**src/rtl/code_matcher_4slot.sv**
```systemverilog
// Scans the four 16-bit password slots for the entered code and reports match/slot.
// Also tracks consecutive failed attempts and enforces a timed lockout after too many.
module code_matcher_4slot #(
    parameter int MAX_FAILS   = 3,
    parameter int LOCK_CYCLES = 1000
) (
    input  logic        clk,
    input  logic        reset,
    input  logic        start,
    input  logic [15:0] code,
    output logic [1:0]  mem_idx,
    output logic        mem_enable,
    output logic        mem_wr,
    input  logic [15:0] mem_rdata,
    output logic        busy,
    output logic        done,
    output logic        match,
    output logic [1:0]  match_idx,
    output logic        locked,
    output logic [3:0]  fail_count
);

    localparam int TW = $clog2(LOCK_CYCLES + 1);

    typedef enum logic [1:0] {
        IDLE,
        SET,
        CMP,
        RESULT
    } state_t;

    state_t        state_q;
    logic [15:0]   code_q;
    logic [1:0]    k_q;
    logic [1:0]    mem_idx_q;
    logic          mem_enable_q;
    logic          busy_q;
    logic          done_q;
    logic          match_q;
    logic [1:0]    match_idx_q;
    logic          locked_q;
    logic [3:0]    fail_count_q;
    logic [TW-1:0] timer_q;

    logic          hit_d;
    logic [3:0]    fail_count_d;

    // An all-zero slot is empty, so a zero code can never unlock anything.
    assign hit_d = (mem_rdata == code_q) && (mem_rdata != 16'h0000);

    always_comb begin
        fail_count_d = fail_count_q;
        if (fail_count_q < 4'(MAX_FAILS)) begin
            fail_count_d = fail_count_q + 4'd1;
        end
    end

    always_ff @(posedge clk) begin
        if (reset) begin
            state_q      <= IDLE;
            code_q       <= 16'h0000;
            k_q          <= 2'd0;
            mem_idx_q    <= 2'd0;
            mem_enable_q <= 1'b0;
            busy_q       <= 1'b0;
            done_q       <= 1'b0;
            match_q      <= 1'b0;
            match_idx_q  <= 2'd0;
            locked_q     <= 1'b0;
            fail_count_q <= 4'd0;
            timer_q      <= '0;
        end else begin
            done_q <= 1'b0;

            // Lockout expiry also forgives the accumulated failures.
            if (locked_q) begin
                if (timer_q == TW'(1)) begin
                    locked_q     <= 1'b0;
                    timer_q      <= '0;
                    fail_count_q <= 4'd0;
                end else begin
                    timer_q <= timer_q - TW'(1);
                end
            end

            case (state_q)
                IDLE: begin
                    if (start && !locked_q) begin
                        code_q       <= code;
                        k_q          <= 2'd0;
                        mem_idx_q    <= 2'd0;
                        mem_enable_q <= 1'b1;
                        busy_q       <= 1'b1;
                        match_q      <= 1'b0;
                        state_q      <= SET;
                    end
                end
                SET: begin
                    state_q <= CMP;
                end
                CMP: begin
                    if (hit_d) begin
                        match_q      <= 1'b1;
                        match_idx_q  <= k_q;
                        fail_count_q <= 4'd0;
                        done_q       <= 1'b1;
                        mem_enable_q <= 1'b0;
                        state_q      <= RESULT;
                    end else if (k_q == 2'd3) begin
                        match_q      <= 1'b0;
                        fail_count_q <= fail_count_d;
                        if (fail_count_d == 4'(MAX_FAILS)) begin
                            locked_q <= 1'b1;
                            timer_q  <= TW'(LOCK_CYCLES);
                        end
                        done_q       <= 1'b1;
                        mem_enable_q <= 1'b0;
                        state_q      <= RESULT;
                    end else begin
                        k_q       <= k_q + 2'd1;
                        mem_idx_q <= k_q + 2'd1;
                        state_q   <= SET;
                    end
                end
                RESULT: begin
                    busy_q  <= 1'b0;
                    state_q <= IDLE;
                end
                default: begin
                    state_q <= IDLE;
                end
            endcase
        end
    end

    assign mem_idx    = mem_idx_q;
    assign mem_enable = mem_enable_q;
    assign mem_wr     = 1'b0;
    assign busy       = busy_q;
    assign done       = done_q;
    assign match      = match_q;
    assign match_idx  = match_idx_q;
    assign locked     = locked_q;
    assign fail_count = fail_count_q;

endmodule

```
**config.mk**
```make
export PLATFORM = ihp-sg13g2
export DESIGN_NAME = code_matcher_4slot
export DESIGN_NICKNAME = d
export VERILOG_FILES = /design/src/rtl/code_matcher_4slot.sv
export SDC_FILE = /design/constraint.sdc
export NUM_CORES = 1
export LEC_CHECK = 0
export BUFFER_PORTS_ARGS = -buffer_cell sg13g2_buf_2
export CAP_MARGIN = 0
export CORE_MARGIN = 20
export CORE_UTILIZATION = 25
export DETAILED_ROUTE_END_ITERATION = 6
export GPL_TIMING_DRIVEN = 0
export PLACE_DENSITY = 0.47
export REMOVE_ABC_BUFFERS = 1
export SLEW_MARGIN = 20
export SYNTH_ARGS = -nofsm -noshare
export SYNTH_HDL_FRONTEND = slang
export SYNTH_SLANG_ARGS = --single-unit
```
**constraint.sdc**
```tcl
create_clock -name clk -period 2.5 [get_ports clk]
set_clock_uncertainty 0.2 [all_clocks]
set_input_delay 0.5 -clock clk [delete_from_list [all_inputs] [get_ports clk]]
set_output_delay 0.5 -clock clk [all_outputs]
set_load 0.01 [all_outputs]
```
==> flow_metrics.env, run 1 <==
export IMPL_status="finished clean"
export IMPL_clk_latency_ns=0.23
export IMPL_vias=1727
export IMPL_drtIter0Drc=70
export IMPL_worst_pin_slew_ns=0.350
export IMPL_num_rows=31
export IMPL_crit_family="simple AND/OR/NAND/NOR gates"
export IMPL_yosysUniqueCellTypes=27
export IMPL_synth_area_top_cells="dfrbpq_1 (53%), xnor2_1 (9.2%), nand2_1 (8.0%)"
export IMPL_cts_sinks=41
export IMPL_fp_dieW_microns=163
export IMPL_multi_input_area_sq_um=1660
export IMPL_synth_yosys_seq_area_share_pct=52.9
export IMPL_p_int_mw=1.09
export IMPL_gr_total_overflow=0
export IMPL_diodes=0
export IMPL_crit_fanout=4
export IMPL_finalCriticalPeriod_ns=1.69
export IMPL_floorplan_initialDensity_pct=26.3
export IMPL_antenna_found_initial=0
export IMPL_critPathMaxStageDelay_ns=0.36
export IMPL_cts_buffers=9
export IMPL_arrival_ns=1.58
export IMPL_numPlacedInstances=315
export IMPL_avgSynthCellArea_sq_um=16.8
export IMPL_clkTransAtPathRegs_ns=0.05
export IMPL_fin_nets=361
export IMPL_dr_pass1_iters=4
export IMPL_placed_area_sq_um=4510
export IMPL_clockPowerShare_pct=23.0
export IMPL_grt_total_usage_pct=4.20
export IMPL_ant_nets=0
export IMPL_synth_simple_gate_area_share_pct=22.8
export IMPL_max_freq_mhz=593
export IMPL_routed_wl_mm=7.80
export IMPL_syn_to_final_growth_pct=23.3
export IMPL_yosys_area_share_xor_xnor_pct=9.56
export IMPL_crit_buf_inv=1
export IMPL_dp_hpwl_mm=6.29
export IMPL_grt_pass1_wl_mm=12.2
export IMPL_ff_latch_area_sq_um=2010
export IMPL_grt_setup_unrepaired="no"
export IMPL_htreeDepth=3
export IMPL_grt_pass1_vias=1882
export IMPL_synth_ff_type="dfrbpq_1"
export IMPL_synth_top_cell_area_share_pct=52.9
export IMPL_power_frac_comb_pct=7.0
export IMPL_switching_share_pct=16.8
export IMPL_cts_setup_buffers=0
export IMPL_synth_top_cell_by_area="dfrbpq_1"
export IMPL_postLayoutCellArea_sq_um=4680
export IMPL_cts_resized=0
export IMPL_cap_violations=0
export IMPL_synthCells=226
export IMPL_syn_cell_area_sq_um=3790
export IMPL_fillCellCount=992
export IMPL_die_area_sq_um=26600
export IMPL_hold_path_class="reg2reg"
export IMPL_io_buffers=47
export IMPL_core_area_sq_um=14400
export IMPL_synth_most_common_cell="nand2_1"
export IMPL_well_tap_count=0
export IMPL_p_leak_nw=615
export IMPL_yosys_top_cells_count="nand2_1 (42), dfrbpq_1 (41), a21oi_1 (27), xnor2_1 (24), o21ai_1 (15)"
export IMPL_final_hold_viol_count=0
export IMPL_irDropWorstVdd_mv=5.12
export IMPL_worstPathCellList="buf_2 -> xnor2_1 -> nand4_1 -> nor4_1 -> a21oi_1 -> nor3_1"
export IMPL_wl_per_cell_microns=23.6
export IMPL_io_pins=49
export IMPL_slew_headroom_pct=86.0
export IMPL_synth_compound_area_share_pct=10.4
export IMPL_fin_hold_ws_ns=0.0945
export IMPL_cts_tree="done"
export IMPL_globalplace_congestion=0.492
export IMPL_drive_above_1_share_pct=17.5
export IMPL_yosysWarnings=1
export IMPL_synth_comb_area_leader="simple AND/OR/NAND/NOR gates"
export IMPL_drv_fanout=0
export IMPL_synth_mux_area_share_pct=0.956
export IMPL_crit_required_ns=2.40
export IMPL_end_kind="register"
export IMPL_crit_slowest_cell="nor4_1"
export IMPL_p_sw_uw=221
export IMPL_die_h_microns=163
export IMPL_drc_errors=0
export IMPL_vias_per_cell=5.22
export IMPL_fin_crit_sh_pct=67.4
export IMPL_fin_cells=331
export IMPL_ys_ff_latch=41
export IMPL_grt_max_degree=9
export IMPL_ctsHoldBuffers=0
export IMPL_setup_viol=0
export IMPL_pwr_share_seq_pct=70.1
export IMPL_power_per_cell_area_nw_per_um2=280
export IMPL_finalSetupTns_ns=0
export IMPL_clk_path_buf_depth=2
export IMPL_report_final_slew_viol_count=0
export IMPL_crit_type="in2reg"
export IMPL_start_kind="input port"
export IMPL_cts_root_buf="buf_4"
==> through the flow <==
| stage | utilization, % | total power, mW | worst slack [ns] |
|---|---|---|---|
| final | 32.5 | 1.31 | 0.814 |
| after global routing | 32.5 | 1.36 | 0.697 |
| after CTS | 32.5 | 1.33 | 0.800 |
| after detailed placement | 31.3 | 1.02 | 0.542 |
| after global placement | 30.8 | 1.02 | 0.557 |
| after floorplan | - | 0.974 | 0.916 |
==> cell usage in the layout, fill, tap and decap left out <==
cell type,netlist,layout
nand4_1,5,5
inv_1,6,13
nor2b_1,8,8
or2_1,1,1
mux2_1,2,2
nand2b_1,6,6
tiehi,1,41
buf_4,2,9
xor2_1,1,1
nor4_1,8,8
nand2_1,42,42
nand3_1,1,1
buf_2,0,47
dfrbpq_1,41,41
or4_1,2,2
tielo,1,1
nor3_1,7,7
a21o_1,1,1
nor3_2,1,1
nor2_1,9,9
or3_1,1,1
a21oi_1,27,27
o21ai_1,15,15
nor4_2,1,1
buf_1,7,11
nand3b_1,3,3
xnor2_1,24,24
and2_1,3,3
==> layout make-up <==
cell class / instances / share of cell area, %
tie: 42 / 6.51
clock inverter: 7 / 0.814
clock buffer: 9 / 2.79
sequential: 41 / 42.9
timing repair buffer: 58 / 10.8
inverter: 6 / 0.698
multi-input combinational: 168 / 35.4
==> power groups by stage <==
stage | clock network (mW) | registers [mW] | logic [mW]
after global routing | 0.340 | 0.919 | 0.106
after floorplan | 0 | 0.930 | 0.0448
after detailed placement | 0 | 0.931 | 0.0927
after CTS | 0.314 | 0.919 | 0.0930
after global placement | 0 | 0.931 | 0.0877
final | 0.301 | 0.919 | 0.0913
==> worst reg2reg max path, stage by stage (launching register included) <==
cell and delay [ns]:
dfrbpq_1 0.20, xnor2_1 0.10, nand4_1 0.19, nor4_1 0.36
a21oi_1 0.23, nor3_1 0.14
==> path summary, 6_finish.rpt <==
kind / to / depth (start not counted) / slack (ns) / startpoint
worst max register to register: timer_q[4] / 5 / 0.94 / code_q[13]
worst max-delay path: timer_q[4] / 6 / 0.81 / mem_rdata[14]
worst min register to register: fail_count[2] / 2 / 0.09 / fail_count[2]
worst min-delay path: fail_count[2] / 2 / 0.09 / fail_count[2]
==> sequential cells by signal, summed over array words and instances (netlist names) <==
signal,count
busy,1
code_q,16
done,1
fail_count,4
locked,1
match,1
match_idx,2
mem_enable,1
mem_idx,2
state_q,2
timer_q,10
==> logic make-up after synthesis <==
group / Yosys count
simple gates: 98
compound gates: 43
flops: 41
xor+xnor: 25
buf+inv: 15
mux: 2
other cells: 2
==> layer usage <==
metal   global-route usage [%]  vias up  wire length, microns
Metal1                       -      958                     -
Metal5                       0        -                     0
Metal4                       0        0                     0
Metal2                    10.2      769                  4270
Metal3                    6.98        0                  3530
(Power assumes the default switching activity.)
==> run 2: changes to the inputs <==
--- a/config.mk
+++ b/config.mk
@@ -11,7 +11,7 @@
 export CORE_UTILIZATION = 25
 export DETAILED_ROUTE_END_ITERATION = 6
 export GPL_TIMING_DRIVEN = 0
-export PLACE_DENSITY = 0.47
+export PLACE_DENSITY = 0.48
 export REMOVE_ABC_BUFFERS = 1
 export SLEW_MARGIN = 20
 export SYNTH_ARGS = -nofsm -noshare
==> constraint.sdc (replaced) <==
create_clock -name clk -period 1.4 [get_ports clk]
set_clock_uncertainty 0.2 [all_clocks]
set_input_delay 0.28 -clock clk [delete_from_list [all_inputs] [get_ports clk]]
set_output_delay 0.28 -clock clk [all_outputs]
set_load 0.01 [all_outputs]
==> flow_metrics.env, run 2 (synthesis gave the netlist of run 1 again) <==
export IMPL_crit_required_ns=1.31
export IMPL_vias_per_cell=4.95
export IMPL_globalplace_congestion=0.502
export IMPL_power_per_cell_area_nw_per_um2=475
export IMPL_fillCellCount=992
export IMPL_die_h_microns=163
export IMPL_dp_slack_ns=-0.345
export IMPL_htreeDepth=3
export IMPL_p_sw_uw=398
export IMPL_critPathMaxStageDelay_ns=0.25
export IMPL_floorplan_initialDensity_pct=26.3
export IMPL_cts_tree="done"
export IMPL_fin_hold_ws_ns=0.0158
export IMPL_fin_cells=353
export IMPL_arrival_ns=1.34
export IMPL_num_rows=31
export IMPL_grt_pass1_wl_mm=12.3
export IMPL_top_register="code_q"
export IMPL_fin_crit_sh_pct=102
export IMPL_fp_dieW_microns=163
export IMPL_crit_type="reg2reg"
export IMPL_fin_nets=383
export IMPL_well_tap_count=0
export IMPL_report_final_slew_viol_count=0
export IMPL_slew_headroom_pct=90.3
export IMPL_grt_max_degree=9
export IMPL_clockPowerShare_pct=22.6
export IMPL_cts_sinks=41
export IMPL_wl_per_cell_microns=22.5
export IMPL_setup_viol=2
export IMPL_crit_path_start="code_q[3]"
export IMPL_max_freq_mhz=702
export IMPL_mostFrequentLayoutCell="buf_2"
export IMPL_clkTransAtPathRegs_ns=0.05
export IMPL_worst_pin_slew_ns=0.243
export IMPL_vias=1746
export IMPL_syn_to_final_growth_pct=31.0
export IMPL_irDropWorstVdd_mv=9.02
export IMPL_die_area_sq_um=26600
export IMPL_clk_latency_ns=0.23
export IMPL_endpoint="match_idx[0]"
export IMPL_layout_common_cells="buf_2 (53), nand2_1 (41), tiehi (41)"
export IMPL_crit_slowest_cell="or4_1"
export IMPL_crit_fanout=4
export IMPL_r2r_cells=7
export IMPL_diodes=0
export IMPL_drtIter0Drc=44
export IMPL_dp_hpwl_mm=6.27
export IMPL_worstPathCellList="xnor2_1 -> nand4_1 -> buf_2 -> or4_1 -> buf_1 -> nor2_2 -> mux2_1"
export IMPL_failed_checks="setup timing"
export IMPL_power_frac_comb_pct=7.9
export IMPL_drc_errors=0
export IMPL_switching_share_pct=16.9
export IMPL_gr_total_overflow=0
export IMPL_grt_total_usage_pct=4.21
export IMPL_routed_wl_mm=7.96
export IMPL_drive_above_1_share_pct=23.2
export IMPL_clk_path_buf_depth=2
export IMPL_ant_nets=0
export IMPL_antenna_found_initial=0
export IMPL_end_kind="register"
export IMPL_p_int_mw=1.96
export IMPL_numPlacedInstances=316
export IMPL_drv_fanout=0
export IMPL_final_setup_worst_slack_ns=-0.0248
export IMPL_final_hold_viol_count=0
export IMPL_cap_violations=0
export IMPL_cts_root_buf="buf_4"
export IMPL_p_leak_nw=600
export IMPL_r2r_start="code_q[3]"
export IMPL_io_buffers=47
export IMPL_status="complete, but fails checks"
export IMPL_cts_buffers=9
export IMPL_io_pins=49
export IMPL_pwr_share_seq_pct=69.6
export IMPL_grt_setup_unrepaired="yes"
export IMPL_finalCriticalPeriod_ns=1.42
export IMPL_grt_pass1_vias=1865
export IMPL_finalPower_mw=2.36
export IMPL_core_area_sq_um=14400
export IMPL_largest_reg_flops=16
export IMPL_start_kind="register"
export IMPL_hold_path_class="in2reg"
export IMPL_dr_pass1_iters=4
export IMPL_r2r_end="match_idx[0]"
export IMPL_rrSetupSlack_ns=-0.02
==> run 2: changes by cell type in the layout (fill, tap and decap cells not counted), moves of 3 or more <==
cell	delta
buf_1	+11
buf_2	+6
nor2_1	-5
nor2_2	+5
nor3_1	-4
nor3_2	+4
dlygate4sd3_1	+3
==> run 2: metrics by stage <==
| stage | util [%] | TNS, ns | area, sq um |
|---|---|---|---|
| 2_1_floorplan | - | 0 | 4000 |
| 5_1_grt | 34.5 | -1.82 | 4970 |
| 4_1_cts | 33.4 | -0.0306 | 4810 |
| 6_report | 34.5 | -0.0379 | 4970 |
| 3_5_place_dp | 31.4 | -8.56 | 4520 |
| 3_3_place_gp | 30.8 | -9.93 | 4430 |
==> run 2: worst min path at each step <==
stage,startpoint,endpoint,slack [ns],cells after the start
after global placement,fail_count[3],fail_count[3],0.08,2
after global routing,code[14],code_q[14],0.00004,3
final,code[9],code_q[9],0.02,3
after CTS,code[8],code_q[8],0.00005,3
after detailed placement,fail_count[2],fail_count[2],0.09,2
after floorplan,code_q[0],code_q[0],0.08,2
==> run 2: power groups by stage <==
stage / Sequential, mW / Clock [mW] / Combinational, mW
6_report: 1.64 / 0.533 / 0.186
5_1_grt: 1.64 / 0.604 / 0.210
4_1_cts: 1.64 / 0.561 / 0.176
3_5_place_dp: 1.66 / 0 / 0.166
3_3_place_gp: 1.66 / 0 / 0.156
2_1_floorplan: 1.66 / 0 / 0.0801
==> run 2: repair_timing <==
item                                    in CTS  in global routing
pin swaps                                   12                 24
endpoints found under the hold margin        0                  3
setup buffers                               12                  8
endpoints found under the setup margin      29                 32
gates resized for setup                      8                 13
hold buffers                                 0                  3
==> run 2: layout make-up <==
type | instances | area [sq um] | share of cell area [%]
tie | 42 | 305 | 6.13
timing repair buffer | 80 | 719 | 14.5
clock inverter | 7 | 38.1 | 0.767
sequential | 41 | 2010 | 40.5
clock buffer | 9 | 131 | 2.63
multi-input combinational | 168 | 1730 | 34.9
inverter | 6 | 32.7 | 0.657
==> run 2: layer usage <==
layer   GRT usage, %  wire, microns  up-vias
Metal3          7.08           3570        8
Metal5             0              0        -
Metal1             -              -     1003
Metal4             0             19        0
Metal2          10.1           4370      735
==> run 2: worst max-delay path, delay by kind of cell (launching register included) <==
| family | cells | cell delay (ns) |
|---|---|---|
| simple gates | 3 | 0.44 |
| mux | 1 | 0.17 |
| xor+xnor | 1 | 0.09 |
| flops | 1 | 0.19 |
| buf+inv | 2 | 0.20 |
==> run 3: changes to the inputs <==
--- a/config.mk
+++ b/config.mk
@@ -5,6 +5,7 @@
 export SDC_FILE = /design/constraint.sdc
 export NUM_CORES = 1
 export LEC_CHECK = 0
+export ABC_AREA = 1
 export BUFFER_PORTS_ARGS = -buffer_cell sg13g2_buf_2
 export CAP_MARGIN = 0
 export CORE_MARGIN = 20
==> flow_metrics.env, run 3 <==
export IMPL_status="finished clean"
export IMPL_pwr_share_seq_pct=68.3
export IMPL_critPathMaxStageDelay_ns=0.20
export IMPL_antenna_found_initial=0
export IMPL_cts_sinks=41
export IMPL_io_pins=49
export IMPL_vias_per_cell=4.89
export IMPL_ys_ff_latch=41
export IMPL_yosys_top_cells_count="dfrbpq_1 (41), nor2_1 (30), a21oi_1 (27), nand2_1 (25), inv_1 (24)"
export IMPL_vias=1845
export IMPL_drc_errors=0
export IMPL_fin_crit_sh_pct=99.5
export IMPL_wl_per_cell_microns=20.8
export IMPL_switching_share_pct=18.0
export IMPL_syn_to_final_growth_pct=29.2
export IMPL_drtIter0Drc=81
export IMPL_max_freq_mhz=718
export IMPL_cap_violations=0
export IMPL_ctsHoldBuffers=0
export IMPL_yosysWarnings=1
export IMPL_cts_root_buf="buf_4"
export IMPL_crit_required_ns=1.31
export IMPL_report_final_slew_viol_count=0
export IMPL_well_tap_count=0
export IMPL_gr_total_overflow=0
export IMPL_worstPathCellList="xor2_1 -> nand2b_1 -> nor3_2 -> nand4_1 -> buf_2 -> nand3_1 -> buf_8 -> nand2_2 -> nor2_1"
export IMPL_power_frac_comb_pct=9.6
export IMPL_irDropWorstVdd_mv=8.20
export IMPL_crit_fanout=6
export IMPL_syn_cell_area_sq_um=3920
export IMPL_fin_nets=407
export IMPL_die_area_sq_um=27300
export IMPL_setup_viol=0
export IMPL_p_leak_nw=638
export IMPL_synth_top_cell_area_share_pct=51.3
export IMPL_drv_fanout=0
export IMPL_io_buffers=47
export IMPL_fin_cells=377
export IMPL_synth_ff_type="dfrbpq_1"
export IMPL_htreeDepth=3
export IMPL_finalSetupTns_ns=0
export IMPL_arrival_ns=1.30
export IMPL_die_h_microns=165
export IMPL_clkTransAtPathRegs_ns=0.05
export IMPL_synthCells=251
export IMPL_core_area_sq_um=15100
export IMPL_clk_path_buf_depth=2
export IMPL_finalCriticalPeriod_ns=1.39
export IMPL_drive_above_1_share_pct=24.9
export IMPL_numPlacedInstances=340
export IMPL_start_kind="register"
export IMPL_power_per_cell_area_nw_per_um2=483
export IMPL_diodes=0
export IMPL_hold_path_class="in2reg"
export IMPL_avgSynthCellArea_sq_um=15.6
export IMPL_dr_pass1_iters=4
export IMPL_grt_pass1_wl_mm=12.2
export IMPL_floorplan_initialDensity_pct=26.0
export IMPL_ant_nets=0
export IMPL_dp_hpwl_mm=6.16
export IMPL_grt_pass1_vias=1948
export IMPL_grt_total_usage_pct=4.13
export IMPL_synth_yosys_seq_area_share_pct=51.3
export IMPL_clockPowerShare_pct=22.1
export IMPL_finalPower_mw=2.44
export IMPL_final_hold_viol_count=0
export IMPL_cts_tree="done"
export IMPL_p_sw_uw=441
export IMPL_p_int_mw=2.00
export IMPL_yosysUniqueCellTypes=25
export IMPL_crit_type="reg2reg"
export IMPL_cts_buffers=9
export IMPL_fillCellCount=1030
export IMPL_synth_top_cell_by_area="dfrbpq_1"
export IMPL_synth_area_top_cells="dfrbpq_1 (51%), xnor2_1 (7.4%), a21oi_1 (6.3%)"
export IMPL_grt_max_degree=9
export IMPL_clk_latency_ns=0.23
export IMPL_num_rows=32
export IMPL_layout_common_cells="buf_2 (51), tiehi (41), dfrbpq_1 (35)"
export IMPL_worst_pin_slew_ns=0.212
export IMPL_routed_wl_mm=7.85
export IMPL_largest_reg_flops=16
export IMPL_crit_slowest_cell="dfrbpq_2"
export IMPL_slew_headroom_pct=91.5
export IMPL_end_kind="register"
export IMPL_globalplace_congestion=0.479
export IMPL_synth_most_common_cell="dfrbpq_1"
export IMPL_grt_setup_unrepaired="yes"
export IMPL_top_register="code_q"
export IMPL_fp_dieW_microns=165
export IMPL_mostFrequentLayoutCell="buf_2"
-- run 3: cell types whose count changed after synthesis, moves of 3 or more --
cell,previous run,this run
nor2_1,9,30
inv_1,6,24
nand2_1,42,25
nand3_1,1,7
nor4_1,8,2
o21ai_1,15,21
xor2_1,1,6
xnor2_1,24,20
nor2_2,0,3
nor3_1,7,4
-- run 3: kinds of logic after synthesis --
kind of cell           count (synthesis)  synth area share [%]
XOR/XNOR                              26                  9.63
AO/OA/AOI/OAI                         48                  11.1
buffers and inverters                 35                  5.74
AND/OR/NAND/NOR                       99                  21.9
other                                  2                 0.370
flip-flops                            41                  51.3
-- run 3: path summary, 6_finish.rpt --
kind | startpoint | endpoint | slack, ns | cells past startpoint
hold reg to reg | code_q[12] | code_q[12] | 0.10 | 2
setup reg to reg | code_q[15] | timer_q[2] | 0.008 | 9
hold / removal | code[2] | code_q[2] | 0.04 | 3
setup / recovery | code_q[15] | timer_q[2] | 0.008 | 9
-- run 3: cell type report --
class                           count  area [sq um]  area share, %
Clock inverter                      7          38.1          0.753
Multi-Input combinational cell    173          1720           33.9
Clock buffer                        9           131           2.58
Sequential cell                    41          2020           39.9
Tie cell                           42           305           6.02
Inverter                           26           147           2.90
Timing Repair Buffer               79           706           13.9
-- run 3: critical path, delay by kind of cell, from the launching register on --
family        cells  cell delay [ns]
buf+inv           2             0.20
xor+xnor          1             0.11
flops             1             0.20
simple gates      6             0.56
-- run 3: per-layer routing --
metal / track usage, % / part of all wire, % / routed length (microns) / vias to the layer above
Metal2: 10.6 / 55 / 4310 / 789
Metal4: 0 / 0.89 / 70 / 0
Metal3: 6.40 / 44 / 3470 / 11
Metal1: - / - / - / 1045
Metal5: 0 / 0 / 0 / -
-- run 3: power by group through the flow --
stage               logic, mW  clock network, mW  registers (mW)
finish                  0.234              0.540            1.67
global route            0.267              0.617            1.67
CTS                     0.217              0.567            1.67
detailed placement      0.213                  0            1.69
global placement        0.207                  0            1.69
floorplan               0.127                  0            1.68
-- run 3: metrics by stage --
step                      area (sq um)  hold WS [ns]  setup slack [ns]  utilization [%]
after floorplan                   4130        0.0765            -0.320                -
after global placement            4560        0.0877            -0.921             30.2
after detailed placement          4640        0.0890            -0.334             30.7
after CTS                         4850        0.0377          0.000608             32.1
after global routing              5060        0.0193            -0.108             33.5
final                             5060        0.0438           0.00768             33.5
-- run 3: what timing repair did --
item                       CTS  global route
setup buffers                4            17
pin swaps                    4            17
setup endpoints to repair   17            34
resized for setup            2            24
